[src/rtl/wave_seq_ctrl_if.sv]
// Host-side signal bundle for wave_seq_ctrl: table write port, burst control
// and waveform/status outputs. The master drives controls; the slave is the sequencer.
interface wave_seq_ctrl_if #(
  parameter int N     = 4,
  parameter int DEPTH = 4,
  parameter int RW    = 4
);
  localparam int AW = $clog2(DEPTH);

  logic          wr_en;
  logic [AW-1:0] wr_addr;
  logic [N-1:0]  wr_on;
  logic [N-1:0]  wr_off;
  logic [AW:0]   len;
  logic [RW-1:0] repeats;
  logic          start;
  logic          stop;
  logic          s_wave;
  logic          busy;
  logic          done;
  logic [AW-1:0] seg_idx;

  modport master (
    output wr_en, wr_addr, wr_on, wr_off, len, repeats, start, stop,
    input  s_wave, busy, done, seg_idx
  );

  modport slave (
    input  wr_en, wr_addr, wr_on, wr_off, len, repeats, start, stop,
    output s_wave, busy, done, seg_idx
  );
endinterface

[src/rtl/wave_seq_ctrl.sv]
// Programmable square-wave sequencer: plays a table of (on, off) durations a set
// number of passes. Define WAVE_SEQ_LOOP_EN to make repeats == 0 loop until stop.
module wave_seq_ctrl #(
  parameter int N     = 4,
  parameter int DEPTH = 4,
  parameter int RW    = 4
) (
  input  logic            clk,
  input  logic            reset,
  wave_seq_ctrl_if.slave  bus
);
  localparam int AW = $clog2(DEPTH);
  localparam logic [AW:0]   LEN_MAX = (AW+1)'(DEPTH);
  localparam logic [AW:0]   ONE_L   = 1;
  localparam logic [AW-1:0] ONE_AW  = 1;
  localparam logic [N-1:0]  ONE_N   = 1;
  localparam logic [RW-1:0] ONE_RW  = 1;

  typedef enum logic [1:0] {IDLE, ON_PH, OFF_PH} state_t;

  state_t        r_state;
  logic [N-1:0]  r_on  [DEPTH];
  logic [N-1:0]  r_off [DEPTH];
  logic [N-1:0]  r_cnt;
  logic [RW-1:0] r_pass;
  logic [RW-1:0] r_rep;
  logic [AW:0]   r_len;
  logic [AW-1:0] r_seg;
  logic          r_wave;
  logic          r_busy;
  logic          r_done;

  logic [N-1:0]  w_cur_on;
  logic [N-1:0]  w_cur_off;
  logic          w_ph_end;
  logic          w_last_seg;
  logic          w_finish;
  logic [AW-1:0] w_adv_idx;
  logic          w_adv_on_nz;
  logic [RW-1:0] w_pass_nxt;
  logic [AW:0]   w_len_eff;
  logic          w_wr_ok;
  logic          w_rep_ok;
  logic          w_start_ok;

  always_comb begin
    w_cur_on   = r_on[r_seg];
    w_cur_off  = r_off[r_seg];
    // A zero off duration still occupies one OFF_PH cycle (all-zero entry).
    if (r_state == ON_PH)
      w_ph_end = (r_cnt == w_cur_on - ONE_N);
    else
      w_ph_end = (w_cur_off == '0) || (r_cnt == w_cur_off - ONE_N);
    w_last_seg  = ({1'b0, r_seg} >= r_len - ONE_L);
    w_pass_nxt  = r_pass + ONE_RW;
    w_finish    = w_last_seg && (r_rep != '0) && (w_pass_nxt == r_rep);
    w_adv_idx   = w_last_seg ? '0 : r_seg + ONE_AW;
    w_adv_on_nz = (r_on[w_adv_idx] != '0);
    w_len_eff   = (bus.len > LEN_MAX) ? LEN_MAX : bus.len;
    w_wr_ok     = ({1'b0, bus.wr_addr} < LEN_MAX);
`ifdef WAVE_SEQ_LOOP_EN
    w_rep_ok    = 1'b1;
`else
    w_rep_ok    = (bus.repeats != '0);
`endif
    w_start_ok  = bus.start && !bus.stop && (bus.len != '0) && w_rep_ok;
  end

  always_ff @(posedge clk or posedge reset) begin
    if (reset) begin
      for (int unsigned i = 0; i < DEPTH; i++) begin
        r_on[i]  <= '0;
        r_off[i] <= '0;
      end
    end else if (r_state == IDLE && bus.wr_en && w_wr_ok) begin
      r_on[bus.wr_addr]  <= bus.wr_on;
      r_off[bus.wr_addr] <= bus.wr_off;
    end
  end

  always_ff @(posedge clk or posedge reset) begin
    if (reset) begin
      r_state <= IDLE;
      r_cnt   <= '0;
      r_pass  <= '0;
      r_rep   <= '0;
      r_len   <= '0;
      r_seg   <= '0;
      r_wave  <= 1'b0;
      r_busy  <= 1'b0;
      r_done  <= 1'b0;
    end else begin
      r_done <= 1'b0;
      case (r_state)
        IDLE: begin
          if (w_start_ok) begin
            r_len  <= w_len_eff;
            r_rep  <= bus.repeats;
            r_seg  <= '0;
            r_pass <= '0;
            r_cnt  <= '0;
            r_busy <= 1'b1;
            if (r_on[0] != '0) begin
              r_state <= ON_PH;
              r_wave  <= 1'b1;
            end else begin
              r_state <= OFF_PH;
              r_wave  <= 1'b0;
            end
          end
        end
        default: begin
          if (bus.stop) begin
            r_state <= IDLE;
            r_busy  <= 1'b0;
            r_wave  <= 1'b0;
            r_seg   <= '0;
            r_cnt   <= '0;
          end else if (!w_ph_end) begin
            r_cnt <= r_cnt + ONE_N;
          end else begin
            r_cnt <= '0;
            if (r_state == ON_PH && w_cur_off != '0) begin
              r_state <= OFF_PH;
              r_wave  <= 1'b0;
            end else if (w_finish) begin
              r_state <= IDLE;
              r_busy  <= 1'b0;
              r_wave  <= 1'b0;
              r_seg   <= '0;
              r_pass  <= w_pass_nxt;
              r_done  <= 1'b1;
            end else begin
              r_seg <= w_adv_idx;
              if (w_last_seg)
                r_pass <= w_pass_nxt;
              r_state <= w_adv_on_nz ? ON_PH : OFF_PH;
              r_wave  <= w_adv_on_nz;
            end
          end
        end
      endcase
    end
  end

  assign bus.s_wave  = r_wave;
  assign bus.busy    = r_busy;
  assign bus.done    = r_done;
  assign bus.seg_idx = r_seg;
endmodule

[src/flat_wrapper.sv]
// flat-port wrapper written by rule: the top's interface ports become plain ports
module wave_seq_ctrl_flat 
#(
  parameter int N     = 4,
  parameter int DEPTH = 4,
  parameter int RW    = 4
)
  (clk, reset, bus_wr_en, bus_wr_addr, bus_wr_on, bus_wr_off, bus_len, bus_repeats, bus_start, bus_stop, bus_s_wave, bus_busy, bus_done, bus_seg_idx);
  wave_seq_ctrl_if #(.N(N), .DEPTH(DEPTH), .RW(RW)) bus_i ();
  input  logic clk;
  input  logic reset;
  input wire logic [$bits(bus_i.wr_en)-1:0] bus_wr_en;
  input wire logic [$bits(bus_i.wr_addr)-1:0] bus_wr_addr;
  input wire logic [$bits(bus_i.wr_on)-1:0] bus_wr_on;
  input wire logic [$bits(bus_i.wr_off)-1:0] bus_wr_off;
  input wire logic [$bits(bus_i.len)-1:0] bus_len;
  input wire logic [$bits(bus_i.repeats)-1:0] bus_repeats;
  input wire logic [$bits(bus_i.start)-1:0] bus_start;
  input wire logic [$bits(bus_i.stop)-1:0] bus_stop;
  output wire logic [$bits(bus_i.s_wave)-1:0] bus_s_wave;
  output wire logic [$bits(bus_i.busy)-1:0] bus_busy;
  output wire logic [$bits(bus_i.done)-1:0] bus_done;
  output wire logic [$bits(bus_i.seg_idx)-1:0] bus_seg_idx;
  assign bus_i.wr_en = bus_wr_en;
  assign bus_i.wr_addr = bus_wr_addr;
  assign bus_i.wr_on = bus_wr_on;
  assign bus_i.wr_off = bus_wr_off;
  assign bus_i.len = bus_len;
  assign bus_i.repeats = bus_repeats;
  assign bus_i.start = bus_start;
  assign bus_i.stop = bus_stop;
  assign bus_s_wave = bus_i.s_wave;
  assign bus_busy = bus_i.busy;
  assign bus_done = bus_i.done;
  assign bus_seg_idx = bus_i.seg_idx;
  wave_seq_ctrl #(.N(N), .DEPTH(DEPTH), .RW(RW)) u_core (.clk(clk), .reset(reset), .bus(bus_i));
endmodule
[config.mk]
export PLATFORM = ihp-sg13g2
export DESIGN_NAME = wave_seq_ctrl_flat
export DESIGN_NICKNAME = d
export VERILOG_FILES = /design/src/rtl/wave_seq_ctrl_if.sv /design/src/rtl/wave_seq_ctrl.sv /design/src/flat_wrapper.sv
export SDC_FILE = /design/constraint.sdc
export NUM_CORES = 1
export LEC_CHECK = 0
export BUFFER_PORTS_ARGS = -buffer_cell sg13g2_buf_4
export CAP_MARGIN = 10
export CORE_ASPECT_RATIO = 2
export CORE_MARGIN = 20
export CORE_UTILIZATION = 40
export CTS_CLUSTER_DIAMETER = 120
export DETAILED_ROUTE_END_ITERATION = 7
export GPL_ROUTABILITY_DRIVEN = 0
export MAX_ROUTING_LAYER = Metal4
export SLEW_MARGIN = 5
export SYNTH_ARGS = -nofsm -noshare
export SYNTH_HDL_FRONTEND = slang
export SYNTH_SLANG_ARGS = --single-unit
[constraint.sdc]
create_clock -name clk -period 4.5 [get_ports clk]
set_input_delay 0.9 -clock clk [delete_from_list [all_inputs] [get_ports clk]]
set_output_delay 0.9 -clock clk [all_outputs]
set_load 0.01 [all_outputs]
# [Yosys cells after proc, flatten, opt, wreduce, memory -nomap -nowiden]
# Index checks and enable logic that the tools add are counted.
[word_totals] word_cells=125 output_inout_bits=5 regBits=54
[op_classes] bitwise_logic=3 eq_ne=8 order_cmp=6 mux=58 addsub=6 reduce_logical=27
[ops] cell="$mux W4" count=17
[ops] cell="$bwmux W16" count=2
[ops] cell="$mux W2" count=15
[ops] cell="$bmux W4 S2" count=3
[ops] cell="$reduce_bool A4 Y1" count=5
[ops] cell="$mux W1" count=19
[ops] cell="$eq A4 B4 Y1" count=3
[ops] cell="$reduce_bool A3 Y1" count=4
[ops] cell="$ge A3 B3 Y1 const B" count=3
[ops] cell="$not A2 Y3" count=3
[ops] cell="$add A4 B1 Y4 const B" count=2
[ops] cell="$demux W4 S2" count=1
[ops] cell="$logic_and A1 B1 Y1" count=8
[ops] cell="$sub A4 B1 Y4 const B" count=2
[ops] cell="$ne A2 B1 Y1 const B" count=3
[ops] cell="$reduce_and A5 Y1" count=1
[ops] cell="$logic_not A4 Y1" count=1
[ops] cell="$reduce_and A2 Y1" count=2
[ops] cell="$reduce_and A4 Y1" count=1
[ops] cell="$ge A2 B3 Y1" count=1
[ops] cell="$gt A3 B3 Y1 const B" count=1
[ops] cell="$lt A3 B1 Y1 const B" count=1
[ops] cell="$mux W3" count=1
[ops] cell="$ne A3 B2 Y1 const B" count=1
[ops] cell="8 further kinds" count=8

# [Longest topological paths before layout]
# Gate-level depths: netlist of run 1.
[depth] ltp_word=14 mapped_depth=11 ltp_nobuf=8

# [Worst setup path after synthesis of run 1]
# OpenSTA, ideal clock, no wires.
[synth_timing] path_type="input-to-reg" startpoint="input bus_repeats[0]" endpoint="register u_core.r_rep[2]" slack_ns=2.683 setup_ns=0.122 stages=5 arrival_ns=1.695 required_time_ns=4.378 cell_sequence="or4_1 nand4_1 buf_1 nor2_1 mux2_1"
[synth_between] elab_chain_cells=3
[synth_rtl] element="from (decl)" line_no="flat_wrapper.sv:17" source="input wire logic [$bits(bus_i.repeats)-1:0] bus_repeats;"
[synth_rtl] element="$reduce_bool A4 Y1" line_no="wave_seq_ctrl.sv:64" source="w_rep_ok = (bus.repeats != '0);"
[synth_rtl] element="$logic_and A1 B1 Y1" line_no="wave_seq_ctrl.sv:66" source="w_start_ok = bus.start && !bus.stop && (bus.len != '0) && w_rep_ok;"
[synth_rtl] element="$reduce_and A2 Y1 (no line)"
[synth_rtl] element="to (signal assigned)" line_no="wave_seq_ctrl.sv:98" source="r_rep <= bus.repeats;"
[synth_rtl] element="to (decl)" line_no="wave_seq_ctrl.sv:26" source="logic [RW-1:0] r_rep;"
# No other way between the ends.
# A chain may end at the register's enable or synchronous reset.

# [Worst setup path in the final report of run 1]
[layout_timing] startpoint="register u_core.r_seg[0], in the netlist u_core.bus.seg_idx[0]" endpoint="register u_core.r_seg[0], in the netlist u_core.bus.seg_idx[0]"
[layout_between] elab_chain_cells=10
[layout_rtl] element="from (decl)" line_no="wave_seq_ctrl.sv:28" source="logic [AW-1:0] r_seg;"
[layout_rtl] element="from (signal assigned)" line_no="wave_seq_ctrl.sv:134" source="r_seg <= w_adv_idx;"
[layout_rtl] element="$not A2 Y3 (implied by the code)" line_no="wave_seq_ctrl.sv:47, wave_seq_ctrl.sv:48"
[layout_rtl] element="$bmux W4 S2" line_no="wave_seq_ctrl.sv:48" source="w_cur_off = r_off[r_seg];"
[layout_rtl] element="$mux W4 (implied by the code) (2 in series)" line_no="wave_seq_ctrl.sv:48"
[layout_rtl] element="$sub A4 B1 Y4" line_no="wave_seq_ctrl.sv:53" source="w_ph_end = (w_cur_off == '0) || (r_cnt == w_cur_off - ONE_N);"
[layout_rtl] element="$eq A4 B4 Y1" line_no="wave_seq_ctrl.sv:53"
[layout_rtl] element="$logic_or A1 B1 Y1" line_no="wave_seq_ctrl.sv:53"
[layout_rtl] element="$mux W1" line_no="wave_seq_ctrl.sv:50" source="if (r_state == ON_PH)"
[layout_rtl] element="$reduce_bool A3 Y1 (no line)"
[layout_rtl] element="$reduce_and A3 Y1 (no line)"
# Parallel ways exist; a longest one is shown, timed or not. The select of a mux whose other input is x is not followed.

==> results of run 1 <==
## flip-flops by register name (all words and copies together), names as in the netlist
register / count
u_core.bus.done: 1
u_core.r_state: 2
u_core.r_pass: 4
u_core.r_cnt: 4
u_core.r_len: 3
u_core.bus.busy: 1
u_core.r_rep: 4
u_core.r_on: 16
u_core.bus.seg_idx: 2
u_core.r_off: 16
## path summary, 6_finish.rpt
path,start,to,slack (ns)
min in group asynchronous,reset,u_core.r_on[7],1.03
worst min-delay path,u_core.r_off[10],u_core.r_off[10],0.32
worst max-delay path,u_core.bus.seg_idx[0],u_core.bus.seg_idx[0],2.34
max in group asynchronous,reset,u_core.r_cnt[1],2.72
worst min register to register,u_core.r_off[10],u_core.r_off[10],0.32
worst max register to register,u_core.bus.seg_idx[0],u_core.bus.seg_idx[0],2.34
## synth_stat cells, drive strengths merged, types with 3 or more instances
| master | count | share of area [%] |
|---|---|---|
| dfrbpq | 53 | 47 |
| mux2 | 47 | 16 |
| nand2 | 18 | 2.5 |
| o21ai | 18 | 3.0 |
| buf | 13 | 3.4 |
| nand2b | 11 | 1.8 |
| inv | 10 | 0.99 |
| nor2 | 10 | 1.4 |
| mux4 | 9 | 6.3 |
| nand4 | 9 | 1.8 |
| nor2b | 9 | 1.5 |
| nor3 | 9 | 1.6 |
| a21o | 7 | 1.6 |
| nand3 | 7 | 1.2 |
| nor4 | 6 | 1.4 |
| or4 | 6 | 1.6 |
| a221oi | 5 | 1.3 |
| and2 | 5 | 0.83 |
| a21oi | 4 | 0.66 |
| or3 | 4 | 0.93 |
| xnor2 | 3 | 0.80 |
## critical path, cell delays in order, from the launching register on
cell,delay (ns)
dfrbpq_1,0.28
buf_1,0.24
mux4_1,0.33
nor3_1,0.13
nand2b_1,0.11
mux2_1,0.19
o21ai_1,0.19
and2_1,0.15
buf_1,0.18
nand2b_1,0.10
mux2_1,0.14
## metrics by stage
| step | hold slack [ns] | cell area, µm² | utilization (%) | total power [µW] |
|---|---|---|---|---|
| final | 0.317 | 6020 | 44.8 | 2000 |
| after global routing | 0.336 | 6020 | 44.8 | 2120 |
| after CTS | 0.321 | 6020 | 44.8 | 2010 |
| after detailed placement | 0.313 | 5790 | 43.1 | 1750 |
| after global placement | 0.313 | 5790 | 43.1 | 1730 |
| after floorplan | 0.298 | 5470 | - | 1600 |
## layer usage
layer	global-route usage (%)	up-vias	share of wire [%]	routed length [µm]
Metal1	-	1145	-	-
Metal2	17.6	1000	61	6090
Metal3	7.05	48	35	3490
Metal4	0	0	3.3	324
Metal5	-	-	0	0
## final cells by class
cell class,count,area share (%)
sequential,53,43.2
clock inverter,3,0.271
timing repair buffer,43,8.32
clock buffer,9,3.53
multi-input combinational,198,43.8
inverter,10,0.905
## report_power, final
part / total, µW / switching [µW] / internal (µW)
sequential: 1050 / 128 / 925
clock: 261 / 111 / 149
combinational: 685 / 302 / 383
total: 2000 / 540 / 1460
## layout by cell type (no fill, tap or decap), drive strengths merged
cell type and count:
inv 13, nor3 9, nand2 18, o21ai 18, a21o 7, nor2 10
or4 6, buf 52, or2 2, xor2 2, and3 2, nand2b 11
a22oi 2, or3 4, mux4 9, a221oi 5, a21oi 4, dfrbpq 53
mux2 47, and4 1, and2 5, nand3b 2, xnor2 3, nand4 9
nor2b 9, nand3 7, nor4 6
## cell families after synthesis
| kind of cell | after synthesis | synth area share [%] |
|---|---|---|
| AO/OA/AOI/OAI | 36 | 6.99 |
| flip-flops | 53 | 47.4 |
| XOR/XNOR | 5 | 1.33 |
| AND/OR/NAND/NOR | 101 | 18.0 |
| buffers and inverters | 23 | 4.41 |
| multiplexers | 56 | 21.8 |
==> impl_metrics.toml, run 1 <==
[critical_path]
worst_ep_required_time_ns = 4.56
critPathCaptureType = "flip-flop"
ff2ff_path_depth = 10
cp-start-kind = "flip-flop"
worstPathArrival_ns = 2.21
setup.worst_path.class = "reg -> reg"
worstPathMaxFanout = 8

[global_routing]
grt_max_degree = 9
grt-ovfl-total = 0
antenna_found_initial = 0
grt_pass1_wl_um = 15900
grt_usage_pct = 8.10
grt_pass1_vias = 2294

[logic_synthesis]
synth_seq_cells = 53
synth_warnings = 1
ys_seq_area_share_pct = 47.4
ys.flop_type = "dfrbpq_1"
syn_nets = 296
avgSynthCellArea_um2 = 20.0
synthCells = 274
ys_types = 34
mappedNetlistArea_um2 = 5470

[sta]
slew_headroom_pct = 68.0
drv_slew = 0
fin_crit_ns = 2.16
hold_viol_final = 0
setup_slack_ns = 2.34
finalClockSkew_ns = 0.00366
fmax_mhz = 464
worst_pin_slew_ns = 0.803
drv_fanout = 0
setup_viol_count_final = 0
fin_tns_setup_ns = 0
rsz0062_at_grt = "no"
fin_crit_sh_pct = 47.9

[clock_tree]
cts_inserted_buffers = 9
cts_root_buffer = "buf_8"
cts_tree = "done"
cts.clk_slew.worst_paths_ns = 0.03
cts_buffer_depth = 2
h-tree-depth = 3
clk_latency_ns = 0.17
cts_resized = 0
cts.sinks = 53
ctsHoldBuffers = 0
postCtsSetupBuffers = 0

[pwr]
pwr_density_cell_nw_per_um2 = 332
irDropWorstVdd_mv = 2.55
p_leak_uw = 0.497

[place]
io_buffers = 26
dp_slack_ns = 2.17
place_inst = 304
post-dp-hpwl_um = 8110

[die]
die_w_um = 123
row_count = 43
start_util_pct = 40.8
die_area_um2 = 25200
ios = 27
tapCellCount = 0
core_um2 = 13400
die_h_um = 205

[drt]
dr_total_vias = 2193
drt-wirelength-per-cell_um = 31.3
drt_iter0_markers = 136
postRouteAntennaNets = 0
routed_wl_um = 9900
drc = 0
vias_per_cell = 6.94
dr.pass1.iters = 4

[cells_and_area]
area_growth_pct = 9.91
drive_gt1_share_pct = 12.3
finalNetCount = 337
fillCellCount = 794
final-seq-area_um2 = 2600
stdcell_count = 316
multi_input_area_um2 = 2640
diodes = 0

[outcome]
status = "complete, no violations"

[job]
drv_cap = 0

[min_path]
hold_class = "reg -> reg"
hold_depth = 1
Power figures use the tool's default switching activity.
==> run 2, diff against run 1 <==
- clock period: 4.5 -> 2 ns (I/O delays scaled with it)
==> run 2 against run 1 <==
Net effect: sequential share of layout area shrank 0.73 points; sequential cell count stayed put; critical path depth unchanged; clock-buffer cell count stayed put; non-clock buffer count increased by 12; clock skew hardly changed; largest cell class unchanged; utilization increased by 0.77 points.
==> impl_metrics.toml, run 2 (same netlist as run 1, synthesis figures left out) <==
[clock_tree]
cts_buffer_depth = 2
h-tree-depth = 3
cts_inserted_buffers = 9
cts_root_buffer = "buf_8"
ctsHoldBuffers = 0
cts_tree = "done"
cts.sinks = 53
cts.clk_slew.worst_paths_ns = 0.03
clk_latency_ns = 0.18

[sta]
slew_headroom_pct = 86.1
finalClockSkew_ns = 0.00326
fin_crit_ns = 1.86
worst_pin_slew_ns = 0.350
fmax_mhz = 538
fin_crit_sh_pct = 93.0
setup_viol_count_final = 0
hold_viol_final = 0
fin_tns_setup_ns = 0
rsz0062_at_grt = "no"
drv_slew = 0
drv_fanout = 0

[pwr]
p_sw_share_pct = 26.7
p_leak_uw = 0.492
p_clk_share_pct = 13.0
irDropWorstVdd_mv = 5.72
pwr-share-comb_pct = 35.3
seqPwrFrac_pct = 51.6
pwr_density_cell_nw_per_um2 = 740
switchingPower_uw = 1210
cell_internal_pwr_uw = 3320

[cells_and_area]
reg.largest.list = "u_core.r_off (16), u_core.r_on (16)"
diodes = 0
fillCellCount = 782
drive_gt1_share_pct = 13.7
finalNetCount = 349
multi_input_area_um2 = 2640
final-seq-area_um2 = 2600
area_growth_pct = 11.8
final_common_cell = "dfrbpq_1"
final_area_um2 = 6120
final_cell_mix = "dfrbpq_1, mux2_1, buf_4"

[die]
die_area_um2 = 25200
core_um2 = 13400
ios = 27
row_count = 43
die_w_um = 123
tapCellCount = 0
start_util_pct = 40.8
die_h_um = 205

[drt]
vias_per_cell = 6.94
drt_iter0_markers = 178
postRouteAntennaNets = 0
dr.pass1.iters = 4
routed_wl_um = 9550
drt-wirelength-per-cell_um = 29.1
drc = 0
dr_total_vias = 2277

[global_routing]
grt_pass1_wl_um = 15100
grt-ovfl-total = 0
grt_usage_pct = 7.67
grt_max_degree = 9
antenna_found_initial = 0
grt_pass1_vias = 2258

[place]
post-dp-hpwl_um = 7710
io_buffers = 26
place_area_um2 = 5860

[critical_path]
cp-start-kind = "flip-flop"
worstPathArrival_ns = 1.92
setup.worst_path.class = "reg -> reg"
worstPathMaxFanout = 7
critPathCaptureType = "flip-flop"
worst_ep_required_time_ns = 2.06

[job]
drv_cap = 0

[outcome]
status = "complete, no violations"

[min_path]
hold_class = "reg -> reg"
-- run 2: cell type report --
| class | count | area share [%] |
|---|---|---|
| Sequential cell | 53 | 42.4 |
| Inverter | 10 | 0.889 |
| Multi-Input combinational cell | 198 | 43.1 |
| Clock inverter | 3 | 0.267 |
| Timing Repair Buffer | 55 | 9.84 |
| Clock buffer | 9 | 3.47 |
-- run 2: what timing repair did --
action	4_1_cts	5_1_grt
setup endpoints to repair	0	3
hold endpoints to repair	0	0
gates resized for setup	0	2
setup buffers	0	3
-- run 2: layer usage --
metal	track usage, %	wire (µm)	part of all wire (%)	vias up
Metal1	-	-	-	1172
Metal2	16.6	5730	60	1030
Metal3	6.58	3370	35	75
Metal4	0.265	439	4.6	0
Metal5	-	0	0	-
-- run 2: through the flow --
step           std cells  setup WS [ns]  total power [µW]  utilization, %  hold slack (ns)
2_1_floorplan        274          0.318              3600               -            0.298
3_3_place_gp         313          0.159              3900            43.7            0.307
3_5_place_dp         313         0.0740              3940            43.7            0.308
4_1_cts              325         0.0618              4540            45.4            0.318
5_1_grt              328         0.0368              4770            45.6            0.324
6_report             328          0.141              4530            45.6            0.317
-- run 2: power groups by stage --
stage / registers (µW) / logic [µW] / clock network (µW)
after floorplan: 2270 / 1330 / 0
after global routing: 2390 / 1740 / 643
final: 2340 / 1600 / 590
after global placement: 2360 / 1540 / 0
after detailed placement: 2360 / 1570 / 0
after CTS: 2350 / 1580 / 612
-- run 2: final timing paths --
kind	from	end	slack, ns	depth (start not counted)
worst max-delay path	u_core.bus.seg_idx[0]	u_core.r_cnt[1]	0.14	10
min in group asynchronous	reset	u_core.r_len[1]	0.52	2
worst min register to register	u_core.bus.busy	u_core.bus.busy	0.32	1
worst max register to register	u_core.bus.seg_idx[0]	u_core.r_cnt[1]	0.14	10
max in group asynchronous	reset	u_core.r_off[12]	1.02	4
worst min-delay path	u_core.bus.busy	u_core.bus.busy	0.32	1
-- run 2: critical path, stage by stage, from the launching register on --
cell and delay [ns]:
dfrbpq_1 0.18, buf_2 0.16, mux4_1 0.33, nor4_1 0.22, nor2_1 0.07, mux2_1 0.16, o21ai_1 0.15, and2_2 0.20
buf_1 0.12, nor3_1 0.04, a21o_1 0.11
